**src/rtl/trivia_block_feeder.sv**
```systemverilog
// Input-side block feeder for the TriviA controller: buffers AD/message words
// in a small FIFO and returns one 10*-padded 64-bit block per block request.
module trivia_block_feeder #(
  parameter int DEPTH = 4
) (
  input  logic        clk,
  input  logic        rst,
  input  logic        start,
  input  logic [63:0] adlen,
  input  logic [63:0] msglen,
  input  logic [63:0] s_data,
  input  logic        s_valid,
  output logic        s_ready,
  input  logic        blk_req,
  output logic [63:0] blk_data,
  output logic        blk_valid,
  output logic        blk_final,
  output logic        phase,
  output logic        underrun,
  output logic        done
);

  localparam int AW = $clog2(DEPTH);
  localparam logic [AW:0] FULL_CNT = (AW + 1)'(DEPTH);

  typedef enum logic [1:0] {ST_IDLE, ST_AD, ST_MSG, ST_DONE} state_t;

  state_t      r_state;
  logic [63:0] r_mem [DEPTH];
  logic [AW-1:0] r_wptr, r_rptr;
  logic [AW:0] r_count;
  logic [63:0] r_in_ad, r_in_msg, r_out_ad, r_out_msg;
  logic [63:0] r_blk_data;
  logic        r_blk_valid, r_blk_final, r_phase, r_underrun, r_done;

  logic        w_full, w_empty, w_active, w_push, w_pop, w_last, w_start;
  logic [63:0] w_rem, w_rem_next;

  // Input words needed for a phase; an empty phase still consumes one word.
  function automatic logic [63:0] word_count(input logic [63:0] len);
    if (len == 64'd0) return 64'd1;
    return (len >> 3) + {63'd0, |len[2:0]};
  endfunction

  // Keep the first r bytes, place 0x80 at byte r, zero the rest (r < 8).
  function automatic logic [63:0] pad_block(input logic [63:0] w, input logic [63:0] r);
    logic [5:0]  sh;
    logic [63:0] keep;
    if (r >= 64'd8) return w;
    sh   = {r[2:0], 3'b000};
    keep = ~(64'hFFFF_FFFF_FFFF_FFFF >> sh);
    return (w & keep) | (64'h80 << (6'd56 - sh));
  endfunction

  assign w_full     = (r_count == FULL_CNT);
  assign w_empty    = (r_count == '0);
  assign w_active   = (r_state == ST_AD) | (r_state == ST_MSG);
  assign s_ready    = ~w_full & ((r_in_ad != 64'd0) | (r_in_msg != 64'd0));
  assign w_push     = s_valid & s_ready;
  assign w_pop      = blk_req & w_active & ~w_empty;
  assign w_start    = start & ((r_state == ST_IDLE) | (r_state == ST_DONE));
  assign w_rem      = (r_state == ST_MSG) ? r_out_msg : r_out_ad;
  assign w_last     = (w_rem <= 64'd8);
  assign w_rem_next = (w_rem >= 64'd8) ? (w_rem - 64'd8) : 64'd0;

  assign blk_data  = r_blk_data;
  assign blk_valid = r_blk_valid;
  assign blk_final = r_blk_final;
  assign phase     = r_phase;
  assign underrun  = r_underrun;
  assign done      = r_done;

  always_ff @(posedge clk) begin
    if (w_push) r_mem[r_wptr] <= s_data;
  end

  always_ff @(posedge clk) begin
    if (!rst) begin
      r_state     <= ST_IDLE;
      r_wptr      <= '0;
      r_rptr      <= '0;
      r_count     <= '0;
      r_in_ad     <= 64'd0;
      r_in_msg    <= 64'd0;
      r_out_ad    <= 64'd0;
      r_out_msg   <= 64'd0;
      r_blk_data  <= 64'd0;
      r_blk_valid <= 1'b0;
      r_blk_final <= 1'b0;
      r_phase     <= 1'b0;
      r_underrun  <= 1'b0;
      r_done      <= 1'b0;
    end else begin
      r_blk_valid <= 1'b0;
      r_blk_final <= 1'b0;

      if (w_push) begin
        r_wptr <= r_wptr + 1'b1;
        if (r_in_ad != 64'd0) r_in_ad  <= r_in_ad - 64'd1;
        else                  r_in_msg <= r_in_msg - 64'd1;
      end

      case ({w_push, w_pop})
        2'b10:   r_count <= r_count + 1'b1;
        2'b01:   r_count <= r_count - 1'b1;
        default: r_count <= r_count;
      endcase

      if (w_pop) begin
        r_rptr      <= r_rptr + 1'b1;
        r_blk_data  <= pad_block(r_mem[r_rptr], w_rem);
        r_blk_valid <= 1'b1;
        r_blk_final <= w_last;
        if (r_state == ST_MSG) r_out_msg <= w_rem_next;
        else                   r_out_ad  <= w_rem_next;
        if (w_last) begin
          if (r_state == ST_AD) begin
            r_state <= ST_MSG;
          end else begin
            r_state <= ST_DONE;
            r_done  <= 1'b1;
          end
        end
      end

      if (blk_req & w_active & w_empty) r_underrun <= 1'b1;

      // phase trails the state change by one cycle, landing after blk_final
      if (r_state == ST_MSG) r_phase <= 1'b1;

      if (w_start) begin
        r_in_ad    <= word_count(adlen);
        r_in_msg   <= word_count(msglen);
        r_out_ad   <= adlen;
        r_out_msg  <= msglen;
        r_done     <= 1'b0;
        r_underrun <= 1'b0;
        r_phase    <= 1'b0;
        r_state    <= ST_AD;
      end
    end
  end

endmodule
```
**config.mk**
```make
export PLATFORM = ihp-sg13g2
export DESIGN_NAME = trivia_block_feeder
export DESIGN_NICKNAME = d
export VERILOG_FILES = /design/src/rtl/trivia_block_feeder.sv
export SDC_FILE = /design/constraint.sdc
export NUM_CORES = 1
export LEC_CHECK = 0
export BUFFER_PORTS_ARGS = -buffer_cell sg13g2_buf_4
export CAP_MARGIN = 20
export CORE_ASPECT_RATIO = 1.4
export CORE_UTILIZATION = 49
export DETAILED_ROUTE_END_ITERATION = 8
export PLACE_DENSITY = 0.71
export SLEW_MARGIN = 20
export SYNTH_ARGS = -nofsm -noshare
export SYNTH_HDL_FRONTEND = slang
export SYNTH_SLANG_ARGS = --single-unit
```
**constraint.sdc**
```tcl
create_clock -name clk -period 4.5 [get_ports clk]
set_input_delay 0.675 -clock clk [delete_from_list [all_inputs] [get_ports clk]]
set_output_delay 0.675 -clock clk [all_outputs]
set_load 0.01 [all_outputs]
```
**ihp-sg13g2_excerpts/config.mk**
```make
# Some lines of ihp-sg13g2/config.mk
# A value set with ?= is a default, which the design's own settings replace.
export DONT_USE_CELLS += \
sg13g2_lgcp_1 \
sg13g2_sighold \
sg13g2_slgcp_1 \
sg13g2_dfrbp_2
export MIN_ROUTING_LAYER    ?= Metal2
export MAX_ROUTING_LAYER    ?= Metal5
```
**ihp-sg13g2_excerpts/tech.lef**
```lef
# Some lines of ihp-sg13g2/lef/sg13g2_tech.lef
LAYER Metal1
  TYPE ROUTING ;
  DIRECTION HORIZONTAL ;
  PITCH 0.42 ;
  WIDTH 0.16 ;
END Metal1
LAYER Metal2
  TYPE ROUTING ;
  DIRECTION VERTICAL ;
  PITCH 0.48 ;
  WIDTH 0.20 ;
END Metal2
LAYER Metal3
  TYPE ROUTING ;
  DIRECTION HORIZONTAL ;
  PITCH 0.42 ;
  WIDTH 0.20 ;
END Metal3
LAYER Metal4
  TYPE ROUTING ;
  DIRECTION VERTICAL ;
  PITCH 0.48 ;
  WIDTH 0.20 ;
END Metal4
LAYER Metal5
  TYPE ROUTING ;
  DIRECTION HORIZONTAL ;
  PITCH 0.42 ;
  WIDTH 0.20 ;
END Metal5
# Some lines of ihp-sg13g2/lef/sg13g2_stdcell.lef
SITE CoreSite
  CLASS CORE ;
  SIZE 0.48 BY 3.78 ;
END CoreSite
```
**ihp-sg13g2_excerpts/setRC.tcl**
```tcl
# Some lines of ihp-sg13g2/setRC.tcl
# kohm/um and pF/um, for estimates until the routed wires are extracted.
set_layer_rc -layer Metal2 -resistance 2.53519E-03 -capacitance 1.69121E-04
set_layer_rc -layer Metal3 -resistance 1.54329E-03 -capacitance 1.82832E-04
set_layer_rc -layer Metal4 -resistance 6.31424E-04 -capacitance 1.66454E-04
set_layer_rc -layer Metal5 -resistance 6.84051E-04 -capacitance 8.57431E-05
set_wire_rc -signal -resistance 2.07259E-03 -capacitance 1.73072E-04
set_wire_rc -clock -resistance 2.48603E-03 -capacitance 1.44812E-04
```
**ihp-sg13g2_excerpts/cells.lib**
```liberty
/* An excerpt, not the whole library; the values are those that the flow read. It holds, for a
   selection of cell families, the type with the most instances after synthesis of run 1. It also
   covers part of the worst setup path after synthesis of run 1. Some of that path's arcs have their
   delay table, with only the index points near the path's slews and loads. Of an arc's conditions,
   only those that set its delay on the path are kept. Everything else is left out. */
/* ihp-sg13g2/lib/sg13g2_stdcell_typ_1p20V_25C.lib */
library (sg13g2_stdcell_typ_1p20V_25C) {
  delay_model : table_lookup;
  capacitive_load_unit (1,pf);
  leakage_power_unit : "1pW";
  time_unit : "1ns";
  voltage_unit : "1V";
  nom_temperature : 25;
  nom_voltage : 1.2;
  operating_conditions (sg13g2_stdcell_typ_1p20V_25C) {
    process : 1;
    temperature : 25;
    voltage : 1.2;
  }
  lu_table_template (TIMING_DELAY_7x7ds1) {
    variable_1 : input_net_transition;
    variable_2 : total_output_net_capacitance;
  }
  cell (sg13g2_a221oi_1) {
    area : 14.5152;
    pin (Y) {
      direction : "output";
      function : "!((A1*A2)+(B1*B2)+C1)";
      max_capacitance : 0.3;
      timing () {
        related_pin : "A2";
        timing_sense : negative_unate;
        timing_type : combinational;
        when : "(A1 * B1 * !B2 * !C1)";
        cell_rise (TIMING_DELAY_7x7ds1) {
          index_1 ("0.0186, 0.0966");
          index_2 ("0.001, 0.0234");
          values ( \
            "0.118621, 0.318279", \
            "0.148888, 0.349803" \
          );
        }
      }
    }
    pin (A1) {
      direction : "input";
      capacitance : 0.00296655;
    }
    pin (A2) {
      direction : "input";
      capacitance : 0.00300247;
    }
    pin (B1) {
      direction : "input";
      capacitance : 0.00292453;
    }
    pin (B2) {
      direction : "input";
      capacitance : 0.00302059;
    }
    pin (C1) {
      direction : "input";
      capacitance : 0.0028559;
    }
  }
  cell (sg13g2_and2_1) {
    area : 9.072;
    pin (X) {
      direction : "output";
      function : "(A*B)";
      max_capacitance : 0.3;
      timing () {
        related_pin : "B";
        timing_sense : positive_unate;
        timing_type : combinational;
        cell_rise (TIMING_DELAY_7x7ds1) {
          index_1 ("0.174, 0.3294");
          index_2 ("0.001, 0.0234, 0.039");
          values ( \
            "0.12286, 0.19369, 0.237393", \
            "0.153264, 0.226618, 0.270243" \
          );
        }
      }
    }
    pin (A) {
      direction : "input";
      capacitance : 0.00254256;
    }
    pin (B) {
      direction : "input";
      capacitance : 0.00253612;
    }
  }
  cell (sg13g2_buf_1) {
    area : 7.2576;
    cell_leakage_power : 110.317;
    pin (X) {
      direction : "output";
      function : "A";
      max_capacitance : 0.3;
      timing () {
        related_pin : "A";
        timing_sense : positive_unate;
        timing_type : combinational;
        cell_rise (TIMING_DELAY_7x7ds1) {
          index_1 ("0.0186, 0.0966");
          index_2 ("0.001, 0.0234");
          values ( \
            "0.0497009, 0.115315", \
            "0.0829743, 0.149228" \
          );
        }
      }
    }
    pin (A) {
      direction : "input";
      capacitance : 0.00226339;
    }
  }
  cell (sg13g2_dfrbpq_1) {
    area : 48.9888;
    cell_leakage_power : 510.516;
    pin (Q) {
      direction : "output";
      function : "IQ";
      max_capacitance : 0.3;
    }
    pin (CLK) {
      direction : "input";
      capacitance : 0.00276968;
    }
    pin (D) {
      direction : "input";
      capacitance : 0.00141962;
    }
    pin (RESET_B) {
      direction : "input";
      capacitance : 0.00508666;
    }
    ff (IQ,IQN) {
      clear : "RESET_B'";
      clocked_on : "CLK";
      next_state : "D";
    }
  }
  cell (sg13g2_mux2_1) {
    area : 18.144;
    cell_leakage_power : 246.339;
    pin (X) {
      direction : "output";
      function : "(!S*A0)+(S*A1)";
      max_capacitance : 0.3;
    }
    pin (A0) {
      direction : "input";
      capacitance : 0.00278055;
    }
    pin (A1) {
      direction : "input";
      capacitance : 0.00288461;
    }
    pin (S) {
      direction : "input";
      capacitance : 0.00505031;
    }
  }
  cell (sg13g2_nand3_1) {
    area : 9.072;
    pin (Y) {
      direction : "output";
      function : "!(A*B*C)";
      max_capacitance : 0.3;
      timing () {
        related_pin : "C";
        timing_sense : negative_unate;
        timing_type : combinational;
        cell_fall (TIMING_DELAY_7x7ds1) {
          index_1 ("0.0186, 0.0966");
          index_2 ("0.001, 0.0234, 0.039");
          values ( \
            "0.0571511, 0.192513, 0.285443", \
            "0.0828929, 0.223763, 0.317191" \
          );
        }
      }
    }
    pin (A) {
      direction : "input";
      capacitance : 0.00287977;
    }
    pin (B) {
      direction : "input";
      capacitance : 0.00300949;
    }
    pin (C) {
      direction : "input";
      capacitance : 0.00297917;
    }
  }
  cell (sg13g2_nor2_1) {
    area : 7.2576;
    cell_leakage_power : 82.9235;
    pin (Y) {
      direction : "output";
      function : "!(A+B)";
      max_capacitance : 0.3;
    }
    pin (A) {
      direction : "input";
      capacitance : 0.00304068;
    }
    pin (B) {
      direction : "input";
      capacitance : 0.00291906;
    }
  }
  cell (sg13g2_nor4_2) {
    area : 21.7728;
    pin (Y) {
      direction : "output";
      function : "!(A+B+C+D)";
      max_capacitance : 0.6;
      timing () {
        related_pin : "C";
        timing_sense : negative_unate;
        timing_type : combinational;
        cell_rise (TIMING_DELAY_7x7ds1) {
          index_1 ("0.0186, 0.0966");
          index_2 ("0.001, 0.0468, 0.078");
          values ( \
            "0.0914896, 0.366506, 0.550948", \
            "0.115165, 0.392629, 0.577629" \
          );
        }
      }
    }
    pin (A) {
      direction : "input";
      capacitance : 0.00575888;
    }
    pin (B) {
      direction : "input";
      capacitance : 0.00571716;
    }
    pin (C) {
      direction : "input";
      capacitance : 0.00567206;
    }
    pin (D) {
      direction : "input";
      capacitance : 0.00553397;
    }
  }
  cell (sg13g2_o21ai_1) {
    area : 9.072;
    cell_leakage_power : 126.64;
    pin (Y) {
      direction : "output";
      function : "!((A1+A2)*B1)";
      max_capacitance : 0.3;
    }
    pin (A1) {
      direction : "input";
      capacitance : 0.00337155;
    }
    pin (A2) {
      direction : "input";
      capacitance : 0.0033406;
    }
    pin (B1) {
      direction : "input";
      capacitance : 0.00320963;
    }
  }
  cell (sg13g2_xor2_1) {
    area : 14.5152;
    pin (X) {
      direction : "output";
      function : "(A^B)";
      max_capacitance : 0.3;
      timing () {
        related_pin : "B";
        timing_sense : positive_unate;
        timing_type : combinational;
        when : "!A";
        cell_fall (TIMING_DELAY_7x7ds1) {
          index_1 ("0.0186, 0.0966");
          index_2 ("0.001, 0.0234");
          values ( \
            "0.0809645, 0.141876", \
            "0.112178, 0.174534" \
          );
        }
      }
    }
    pin (A) {
      direction : "input";
      capacitance : 0.00574527;
    }
    pin (B) {
      direction : "input";
      capacitance : 0.00513561;
    }
  }
}
```
Word level (Yosys, flattened, before mapping)
Memories as Yosys holds them, arrays and structs flattened. A register that Yosys moved wholly into a read port is not among the register bits.
Index checks and enable logic that the tools add are counted.
Widths: inputs -> output; s select.
- memory bits (writable): 256
- logic and storage cells: 116
- bits in registers: 334
- memories: 1
- output and inout port bits: 70
- shift-type cells: 2
- reduce and logical (&&, ||, !) cells: 23
- magnitude comparators: 2
- equal/unequal tests: 8
- muxes and demuxes: 39
- $add $sub $neg: 10
- bitwise gates (word level): 16
- memory list (memory ; depth ; bits a word ; read ports ; clocked after memory_dff ; wr ports ; RTL line ; text):
    r_mem ; 4 ; 64 ; 1 ; 1 ; 1 ; 29 ; logic [63:0] r_mem [DEPTH];
- operators with widths (operator ; number):
    $mux 64 ; 20
    $logic_not 64->1 ; 2
    $reduce_bool 64->1 ; 2
    $sub 64x1->64 const B ; 2
    $add 61x1->62 ; 2
    $and 64x64->64 ; 1
    $ge 64x4->1 const B ; 1
    $le 64x4->1 const B ; 1
    $not 64->64 ; 1
    $or 64x64->64 ; 1
    $shl 8x6->64 const A ; 1
    $shr 64x6->64 const A ; 1
    $sub 64x4->64 const B ; 1
    $mux 1 ; 16
    $reduce_and 2->1 ; 7
    $reduce_bool 2->1 ; 6
    $and 1x1->1 ; 6
    $eq 2x2->1 const B ; 3
    $pmux 3 s2 ; 1
    $reduce_or 3->1 ; 2
    $sub 6x6->6 const A ; 1
    $add 2x1->2 const B ; 2
    $eq 2x1->1 const B ; 2
    $mux 2 ; 2
    10 further kinds ; 16

Depth between registers and ports, before layout
Gate-level depths: netlist of run 1.
- depth after elaboration: 7
- mapped depth: 16
- mapped depth without buffers: 8

Worst setup path after synthesis of run 1
Ideal clock, no wire load.
- path type: input to register
- from: in msglen[6]
- to: reg r_in_msg[57]
- slack: 2.143 ns
- arrival time: 2.218 ns
- stages on the path: 13
- setup time: 0.138 ns
- path buffers: 5
- data required time: 4.362 ns
- cell sequence: buf_4 > and4_1 > buf_2 > and4_1 > buf_4 > nand4_1 > buf_4 > nor4_2 > and2_1 > buf_1 > nand3_1 > xor2_1 > a221oi_1
- cells in the longest elaborated chain, start to end: 6
- elaborated cells on any way between the ends: 7
- those cells by class: add/sub (1); mux (5); reduce/logical (1)
- RTL lines (item ; RTL line ; text):
    start, declared ; 10 ; input logic [63:0] msglen,
    branches (longest 4 deep; another with $add 61x1->62) ; n/a ;
    $mux 64 (*) ; 42 ; return (len >> 3) + {63'd0, |len[2:0]};
    $mux 64 (*) ; 131 ; if (w_start) begin
    end signal, assigned ; 100 ; else r_in_msg <= r_in_msg - 64'd1;
    end signal, assigned ; 133 ; r_in_msg <= word_count(msglen);
    end, declared ; 32 ; logic [63:0] r_in_ad, r_in_msg, r_out_ad, r_out_msg;
Every way passes the cells marked *. The select of a mux whose other input is x is not followed.
A chain may end at the register's enable or synchronous reset.

Worst setup path in the final report of run 1
- from: reg r_state[0]
- to: reg r_out_ad[9]
- cells in the longest elaborated chain, start to end: 7
- elaborated cells on any way between the ends: 19
- those cells by class: add/sub (1); order compare (1); eq/ne (4); mux (5); bitwise (5); reduce/logical (3)
- RTL lines (item ; RTL line ; text):
    start, declared ; 28 ; state_t r_state;
    start signal, assigned ; 79 ; r_state <= ST_IDLE;
    start signal, assigned ; 118 ; r_state <= ST_MSG;
    start signal, assigned ; 120 ; r_state <= ST_DONE;
    $eq 2x2->1 ; 57, 62, 114 ;
    $mux 64 ; 62 ; assign w_rem = (r_state == ST_MSG) ? r_out_msg : r_out_ad;
    $sub 64x4->64 or $ge 64x4->1 (tied branches) ; 64 ; assign w_rem_next = (w_rem >= 64'd8) ? (w_rem - 64'd8) : 64'd0;
    $mux 64 ; 64 ;
    $mux 64 ; 114 ; if (r_state == ST_MSG) r_out_msg <= w_rem_next;
    $mux 64 ; 109 ; if (w_pop) begin
    $mux 64 ; 131 ;
    end signal, assigned ; 115 ; else r_out_ad <= w_rem_next;
    end signal, assigned ; 134 ; r_out_ad <= adlen;
    end, declared ; 32 ;
Parallel ways exist; a longest one is shown, timed or not. The select of a mux whose other input is x is not followed.

Use of the excerpt's cells after synthesis of run 1
- cells by type (library cell ; number ; area of all instances (um^2)):
    dfrbpq_1 ; 592 ; 29001.4
    buf_1 ; 339 ; 2460.3
    mux2_1 ; 306 ; 5552.1
    nor2_1 ; 254 ; 1843.4
    o21ai_1 ; 253 ; 2295.2
    xor2_1 ; 120 ; 1741.8
    nand3_1 ; 106 ; 961.6
    and2_1 ; 95 ; 861.8
    a221oi_1 ; 55 ; 798.3
    nor4_2 ; 15 ; 326.6
    types not in the excerpt (29) ; 1355 ; 16453.6
    total ; 3490 ; 62296.3

Worst setup path after synthesis of run 1, arc by arc
Ideal clock, no wire load.
- path type: input to register
- arrival at the input port: 0.6750 ns
- arcs (library cell ; arc ; transitions ; slew at the input (ns) ; fanout ; output load (pF) ; cell delay (ns) ; output arrival (ns)):
    buf_4 ; A to X ; rise to rise ; 0.0000 ; 5 ; 0.0174 ; 0.0742 ; 0.7492
    and4_1 ; D to X ; rise to rise ; 0.0340 ; 1 ; 0.0027 ; 0.1513 ; 0.9006
    buf_2 ; A to X ; rise to rise ; 0.0377 ; 3 ; 0.0088 ; 0.0772 ; 0.9777
    and4_1 ; D to X ; rise to rise ; 0.0308 ; 1 ; 0.0039 ; 0.1546 ; 1.1323
    buf_4 ; A to X ; rise to rise ; 0.0427 ; 6 ; 0.0206 ; 0.0998 ; 1.2321
    nand4_1 ; B to Y ; rise to fall ; 0.0386 ; 1 ; 0.0036 ; 0.0983 ; 1.3304
    buf_4 ; A to X ; fall to fall ; 0.0873 ; 8 ; 0.0248 ; 0.1121 ; 1.4425
    nor4_2 ; C to Y ; fall to rise ; 0.0357 ; 6 ; 0.0202 ; 0.2123 ; 1.6548
    and2_1 ; B to X ; rise to rise ; 0.2362 ; 1 ; 0.0023 ; 0.1392 ; 1.7940
    buf_1 ; A to X ; rise to rise ; 0.0295 ; 4 ; 0.0118 ; 0.0862 ; 1.8802
    nand3_1 ; C to Y ; rise to fall ; 0.0581 ; 1 ; 0.0050 ; 0.0952 ; 1.9754
    xor2_1 ; B to X ; fall to fall ; 0.0755 ; 1 ; 0.0030 ; 0.1092 ; 2.0845
    a221oi_1 ; A2 to Y ; fall to rise ; 0.0486 ; 1 ; 0.0014 ; 0.1339 ; 2.2185
- arrival time: 2.2185 ns
- data required time: 4.3616 ns
- slack: 2.1431 ns

==> run metrics, run 1 <==
outcome=finished with violations; failing checks=max-fanout violations; # DRC=0; fillcell total=about 6.6k; hold worst-path end=r_in_msg[63]$_SDFFE_PN0P_; number of well taps=0; static leakage=3830 nW; Final Power=15.2 mW; WL per Instance=33.9 um; arrival time worst endpoint=3.37 ns; sequential area share after synthesis=~47%; reg2reg end=r_out_ad[9]$_SDFFE_PN0P_; drt first pass iters=7; reg2reg path depth=15; fmax=~320 MHz; Die Wd=336 um; internal power=12.4 mW; initial antenna violation count=0; Initial Utilization=49.3%; clk sinks=a little under 600; top_reg_cell synth=dfrbpq_1; Core Region=126000 sq um; Slew Viols, Final=0; HP Start=r_in_msg[63]$_SDFFE_PN0P_; most frequent cells in the layout=592 x dfrbpq_1, 592 x tiehi, 306 x mux2_1; maxcap violations=0; crit share post-route=70.1%; nets=approximately 4.4k; Layout Cells excl Fill=4241; P&R area growth vs syn=15.8%; YS warnings=1; Pwr Density=211 nW/um^2; Ports=between 200 and 300; num rows=about 110; placed cells=4144; crit-path max FO=8; Critical Path End Type=flop; final RePlAce weighted congestion=0.542; NetSw=2.79 mW; Switching Fraction=between 10% and 20%; worst skew pair latency=0.35 ns; combinational power share=between 10 and 15%; TritonCTS Buffers=91; Crit Reg-Reg Startpoint=r_state[0]$_SDFFE_PN0P_; DP HPWL=116000 um; Clock Tree Buf Depth=3; post-CTS sizing=0; CP Class=flop to flop; Final ANT Viol Nets=0; hold path cells=2; Syn Std Cell Area=62300 sq um; Clk pin slew, worst setup/hold paths=0.02 ns; min-delay worst type=flop to flop; total global routing overflow=0; worst slew pin tran=0.677 ns; first-pass GRT wire length=209000 um; cts hold-fix bufs=0; Peak VDD IR=3.22 mV; synthesized area per cell=17.9 sq um; number of setup violations in the final report=0; clock skew=~0.02 ns; Seq cells post-synth=592; share of layout cells above drive strength 1=under 10%; vias post-DR=27.1k; IO buf count=between 200 and 300; max-fanout violation count=1; RSZ-0062 raised after global routing=no; Slew HR=73.0%; Startpoint Class=flop; Vias/cell=6.39; GRT Overall Usage=roughly an eighth; Die Footprint=154000 sq um; final wirelength=144000 um; Crit path required time=4.72 ns; Root Driver=buf_16; cell count after synthesis=approximately 3.5k; CTS tree=built; Reg power frac=57.6%; crit path time final=3.15 ns; vias in the first global route=26.8k; # Post-CTS Setup Buffers=0; Setup TNS=0 ns; die height=457 um; htree depth=4; reg-to-reg slack, setup=between 1 and 1.5 ns; post-synthesis cell type count=39; endpoints failing hold=0; Initial DRC Count=2145; Clk pwr share=31.2%; largest net degree at the start of global routing=17; ANT cells=0
==> power by group through the flow <==
stage	clock (mW)	combinational, mW	sequential [mW]
6_report	4.74	1.70	8.77
5_1_grt	4.98	1.86	8.84
2_1_floorplan	0	1.34	8.66
3_3_place_gp	0	1.65	8.79
4_1_cts	4.78	1.69	8.77
3_5_place_dp	0	1.68	8.82
==> cell families (layout without fill, tap and decap cells) <==
family | after synthesis | count (layout) | synth area share (%)
simple gates | 1158 | 1158 | 17.2
flops | 592 | 592 | 46.6
xor+xnor | 262 | 262 | 6.10
buf+inv | 525 | 685 | 7.90
compound gates | 582 | 582 | 9.40
other cells | 1 | 592 | 0.0117
mux | 370 | 370 | 12.8
==> registers in the layout (all words and copies together) (netlist names), named ones only <==
name and flops:
blk_data 64, r_count 3, done 1, r_state 2, blk_final 1, r_in_ad 64, blk_valid 1, r_mem 256
r_in_msg 64, underrun 1, phase 1, r_out_msg 64, r_rptr 2, r_wptr 2, r_out_ad 64
==> worst max path at each step <==
stage	start	to	slack, ns	cells after the start
final	r_state[0]$_SDFFE_PN0P_	r_out_ad[9]$_SDFFE_PN0P_	1.35	15
after global routing	r_state[0]$_SDFFE_PN0P_	r_out_ad[3]$_SDFFE_PN0P_	1.12	14
after CTS	r_in_msg[0]$_SDFFE_PN0P_	s_ready	1.33	7
after detailed placement	r_state[0]$_SDFFE_PN0P_	r_out_ad[9]$_SDFFE_PN0P_	1.38	15
after global placement	r_state[0]$_SDFFE_PN0P_	r_out_ad[9]$_SDFFE_PN0P_	1.49	15
after floorplan	msglen[6]	r_in_msg[57]$_SDFFE_PN0P_	2.14	13
==> area by class of cell <==
cell class | count | area, sq um | share of cell area, %
flip-flops and latches | 592 | 29000 | 40.2
multi-input cells | 2372 | 28400 | 39.3
repair buffers | 516 | 5680 | 7.88
clock buffers | 97 | 4400 | 6.10
tie cells | 592 | 4300 | 5.96
inverters | 72 | 392 | 0.543
==> critical path, stage by stage (launching register included) <==
cell,delay [ns]
dfrbpq_1,0.22
nand2b_1,0.16
buf_1,0.19
buf_1,0.23
buf_1,0.21
mux2_1,0.16
nand4_1,0.20
nor4_2,0.23
and3_1,0.30
nor2_1,0.26
buf_1,0.17
buf_1,0.15
buf_1,0.15
buf_1,0.18
a221oi_1,0.18
nor2_1,0.05
==> synthesized netlist by cell type (72+ instances only) <==
cell	count	share of area [%]
nor2_1	254	3.0
nand2b_1	76	1.1
xor2_1	120	2.8
nor3_1	74	1.1
xnor2_1	142	3.3
a21oi_1	159	2.3
dfrbpq_1	592	47
inv_1	72	0.63
o21ai_1	253	3.7
mux2_1	306	8.9
buf_1	339	3.9
nand2_1	212	2.5
and2_1	95	1.4
a22oi_1	79	1.4
nand3_1	106	1.5
==> through the flow <==
step	instance area, sq um	hold WS [ns]	utilization (%)	setup WS, ns
2_1_floorplan	66600	0.247	-	2.14
3_5_place_dp	67700	0.274	53.6	1.38
4_1_cts	72100	0.281	57.1	1.33
5_1_grt	72100	0.301	57.1	1.12
6_report	72100	0.278	57.1	1.35
3_3_place_gp	67700	0.257	53.6	1.49
==> metal layers <==
layer   track usage [%]  up-vias  share of wire [%]  wire length, um
Metal1                -    13571                  -                -
Metal2             30.0    12474                 52            74000
Metal3             18.1     1062                 42            60100
Metal4            0.840       14                6.5             9400
Metal5                0        -              0.038               54
Power figures use the tool's default switching activity.
==> run 2, diff against run 1 <==
--- a/config.mk
+++ b/config.mk
@@ -10,7 +10,7 @@
 export CORE_ASPECT_RATIO = 1.4
 export CORE_UTILIZATION = 49
 export DETAILED_ROUTE_END_ITERATION = 8
-export PLACE_DENSITY = 0.71
+export PLACE_DENSITY = 0.73
 export SLEW_MARGIN = 20
 export SYNTH_ARGS = -nofsm -noshare
 export SYNTH_HDL_FRONTEND = slang
==> constraint.sdc (replaced) <==
create_clock -name clk -period 2.75 [get_ports clk]
set_input_delay 0.4125 -clock clk [delete_from_list [all_inputs] [get_ports clk]]
set_output_delay 0.4125 -clock clk [all_outputs]
set_load 0.01 [all_outputs]
==> run metrics, run 2 (same netlist as run 1, synthesis figures left out) <==
number of setup violations in the final report=0 (unchanged); cts hold-fix bufs=0 (unchanged); worst skew pair latency=0.36 ns (was 0.35 ns); fin area=72900 sq um (was 72100 sq um); most frequent cells in the layout=592 x dfrbpq_1, 592 x tiehi, 306 x mux2_1 (unchanged); Die Wd=336 um (unchanged); crit-path max cell delay=0.34 ns (was 0.30 ns); Slew Viols, Final=0 (unchanged); Largest Register=r_mem (unchanged); GR peak layer=Metal2 (unchanged); endpoints failing hold=0 (unchanged); GRT Overall Usage=12.3% (was 12.0%); drt first pass iters=5 (was 7); vias post-DR=27.8k (was 27.1k); Final Power=25.0 mW (was 15.2 mW); Clk pwr share=31.3% (was 31.2%); Ports=267 (unchanged); Metal2 Resource Use GR=31.3% (was 30.0%); Final ANT Viol Nets=0 (unchanged); vias in the first global route=27.5k (was 26.8k); Initial Utilization=49.3% (unchanged); Vias/cell=6.44 (was 6.39); register area=29000 sq um (unchanged); final worst slack=0.224 ns (was 1.35 ns); crit-path max FO=8 (unchanged); Metal4 Use GR=0.726% (was 0.840%); hold worst-path end=r_out_ad[3]$_SDFFE_PN0P_ (was r_in_msg[63]$_SDFFE_PN0P_); Clock Tree Buf Depth=3 (unchanged); TritonCTS Buffers=91 (unchanged); Core Region=126000 sq um (unchanged); fillcell total=6564 (was 6610); final wirelength=148000 um (was 144000 um); Switching Fraction=18.6% (was 18.3%); placed cells=4213 (was 4144); share of layout cells above drive strength 1=10.4% (was 9.34%); Metal3 usage=18.3% (was 18.1%); internal power=20.4 mW (was 12.4 mW); worst slew pin tran=0.579 ns (was 0.677 ns); Hold Slack=0.249 ns (was 0.278 ns); Initial DRC Count=2050 (was 2145); Setup WS pre-CTS=0.181 ns (was 1.38 ns); Reg power frac=57.3% (was 57.6%); reg2reg path depth=12 (was 15); Clk pin slew, worst setup/hold paths=0.02 ns (about the same); max-fanout violation count=1 (unchanged); CP Class=flop to flop (unchanged); arrival time worst endpoint=2.76 ns (was 3.37 ns); IO buf count=266 (unchanged); CP Cell Sequence=nand2b_2 -> buf_2 -> buf_1 -> mux2_1 -> nand3b_1 -> nor4_1 -> buf_2 -> and3_1 -> buf_1 -> a21oi_1 -> a22oi_1 -> nor2_1 (was nand2b_1 -> buf_1 -> buf_1 -> buf_1 -> mux2_1 -> nand4_1 -> nor4_2 -> and3_1 -> nor2_1 -> buf_1 -> buf_1 -> buf_1 -> buf_1 -> a221oi_1 -> nor2_1); crit path time final=2.53 ns (was 3.15 ns); final RePlAce weighted congestion=0.541 (was 0.542); Crit Reg-Reg Startpoint=r_state[0]$_SDFFE_PN0P_ (unchanged); num rows=111 (unchanged); Peak VDD IR=10.2 mV (was 3.22 mV); Critical Path End Type=flop (unchanged); Crit path required time=2.98 ns (was 4.72 ns); hold path cells=3 (was 2); outcome=finished with violations (unchanged); # DRC=0 (unchanged); Placed Area=68400 sq um (was 67700 sq um); min-delay worst type=input port to flop (was flop to flop); largest net degree at the start of global routing=17 (unchanged); HP Start=adlen[3] (was r_in_msg[63]$_SDFFE_PN0P_); Setup TNS=0 ns (unchanged); reg-to-reg slack, setup=0.22 ns (was 1.35 ns); Slew HR=76.9% (was 73.0%); Layout Cells excl Fill=4313 (was 4241); die height=457 um (unchanged); first-pass GRT wire length=214000 um (was 209000 um); RSZ-0062 raised after global routing=no (unchanged); Multi-input gate area=28400 sq um (about the same); WL per Instance=34.3 um (was 33.9 um); fmax=396 MHz (was 317 MHz); clk sinks=592 (unchanged); Root Driver=buf_16 (unchanged); static leakage=3800 nW (was 3830 nW); Critical Path Slowest Stage Cell=a21oi_1 (was and3_1); CTS tree=built (unchanged); clock skew=0.0372 ns (was 0.0198 ns); crit share post-route=91.9% (was 70.1%); Pwr Density=343 nW/um^2 (was 211 nW/um^2); P&R area growth vs syn=17.0% (was 15.8%); number of well taps=0 (unchanged); Finished Core Util=57.7% (was 57.1%); initial antenna violation count=1 (was 0); reg2reg end=blk_data[11]$_SDFFE_PN0P_ (was r_out_ad[9]$_SDFFE_PN0P_); NetSw=4.66 mW (was 2.79 mW); total global routing overflow=0 (unchanged); max reg flops=256 (unchanged); htree depth=4 (unchanged); combinational power share=11.4% (was 11.2%); Startpoint Class=flop (unchanged); nets=4505 (was 4434); DP HPWL=118000 um (was 116000 um); failing checks=max-fanout violations (unchanged); Die Footprint=154000 sq um (unchanged); maxcap violations=0 (unchanged)
## run 2: cell types whose count changed in the layout (fill, tap and decap cells not counted)
cell	delta
antennanp	+1
buf_1	+21
buf_2	+34
buf_4	+13
buf_8	+3
nand2b_1	-1
nand2b_2	+1
## run 2: worst max-delay path, delay by kind of cell (launching register included)
kind | cells | cell delay [ns]
and+or+nand+nor | 5 | 0.72
DFF | 1 | 0.22
AOI/OAI and AO/OA | 2 | 0.50
buffers and inverters | 4 | 0.71
muxes | 1 | 0.24
## run 2: area by class of cell
type,count,share of cell area [%]
sequential,592,39.8
antenna,1,0.00747
timing repair buffer,587,8.79
clock buffer,97,6.04
tie,592,5.90
multi-input combinational,2372,38.9
inverter,72,0.538
## run 2: timing repair
| item | CTS | global route |
|---|---|---|
| setup buffers | 0 | 2 |
| pin swaps | 0 | 1 |
| endpoints found under the setup margin | 1 | 65 |
| resized for setup | 1 | 1 |
## run 2: per-layer routing
layer | vias up | routed length [um]
Metal5 | - | 124
Metal4 | 16 | 10000
Metal3 | 1173 | 61400
Metal2 | 12882 | 76400
Metal1 | 13694 | -
## run 2: how the worst max path moves through the flow
stage / startpoint / cells after the start / endpoint / slack [ns]
after floorplan: msglen[6] / 13 / r_in_msg[57]$_SDFFE_PN0P_ / 0.66
after global placement: r_in_msg[0]$_SDFFE_PN0P_ / 10 / r_mem[0][25]$_DFFE_PP_ / 0.14
after detailed placement: r_state[0]$_SDFFE_PN0P_ / 12 / blk_data[36]$_SDFFE_PN0P_ / 0.18
after CTS: r_in_msg[0]$_SDFFE_PN0P_ / 7 / s_ready / 0.08
after global routing: r_in_ad[26]$_SDFFE_PN0P_ / 7 / s_ready / 0.02
final: r_state[0]$_SDFFE_PN0P_ / 12 / blk_data[11]$_SDFFE_PN0P_ / 0.22
## run 2: power by group through the flow
| stage | clock, mW | combinational, mW | sequential [mW] |
|---|---|---|---|
| after floorplan | 0 | 2.20 | 14.2 |
| after global placement | 0 | 2.76 | 14.4 |
| after detailed placement | 0 | 2.80 | 14.4 |
| after CTS | 7.84 | 2.83 | 14.3 |
| after global routing | 8.17 | 3.10 | 14.5 |
| final | 7.82 | 2.86 | 14.3 |
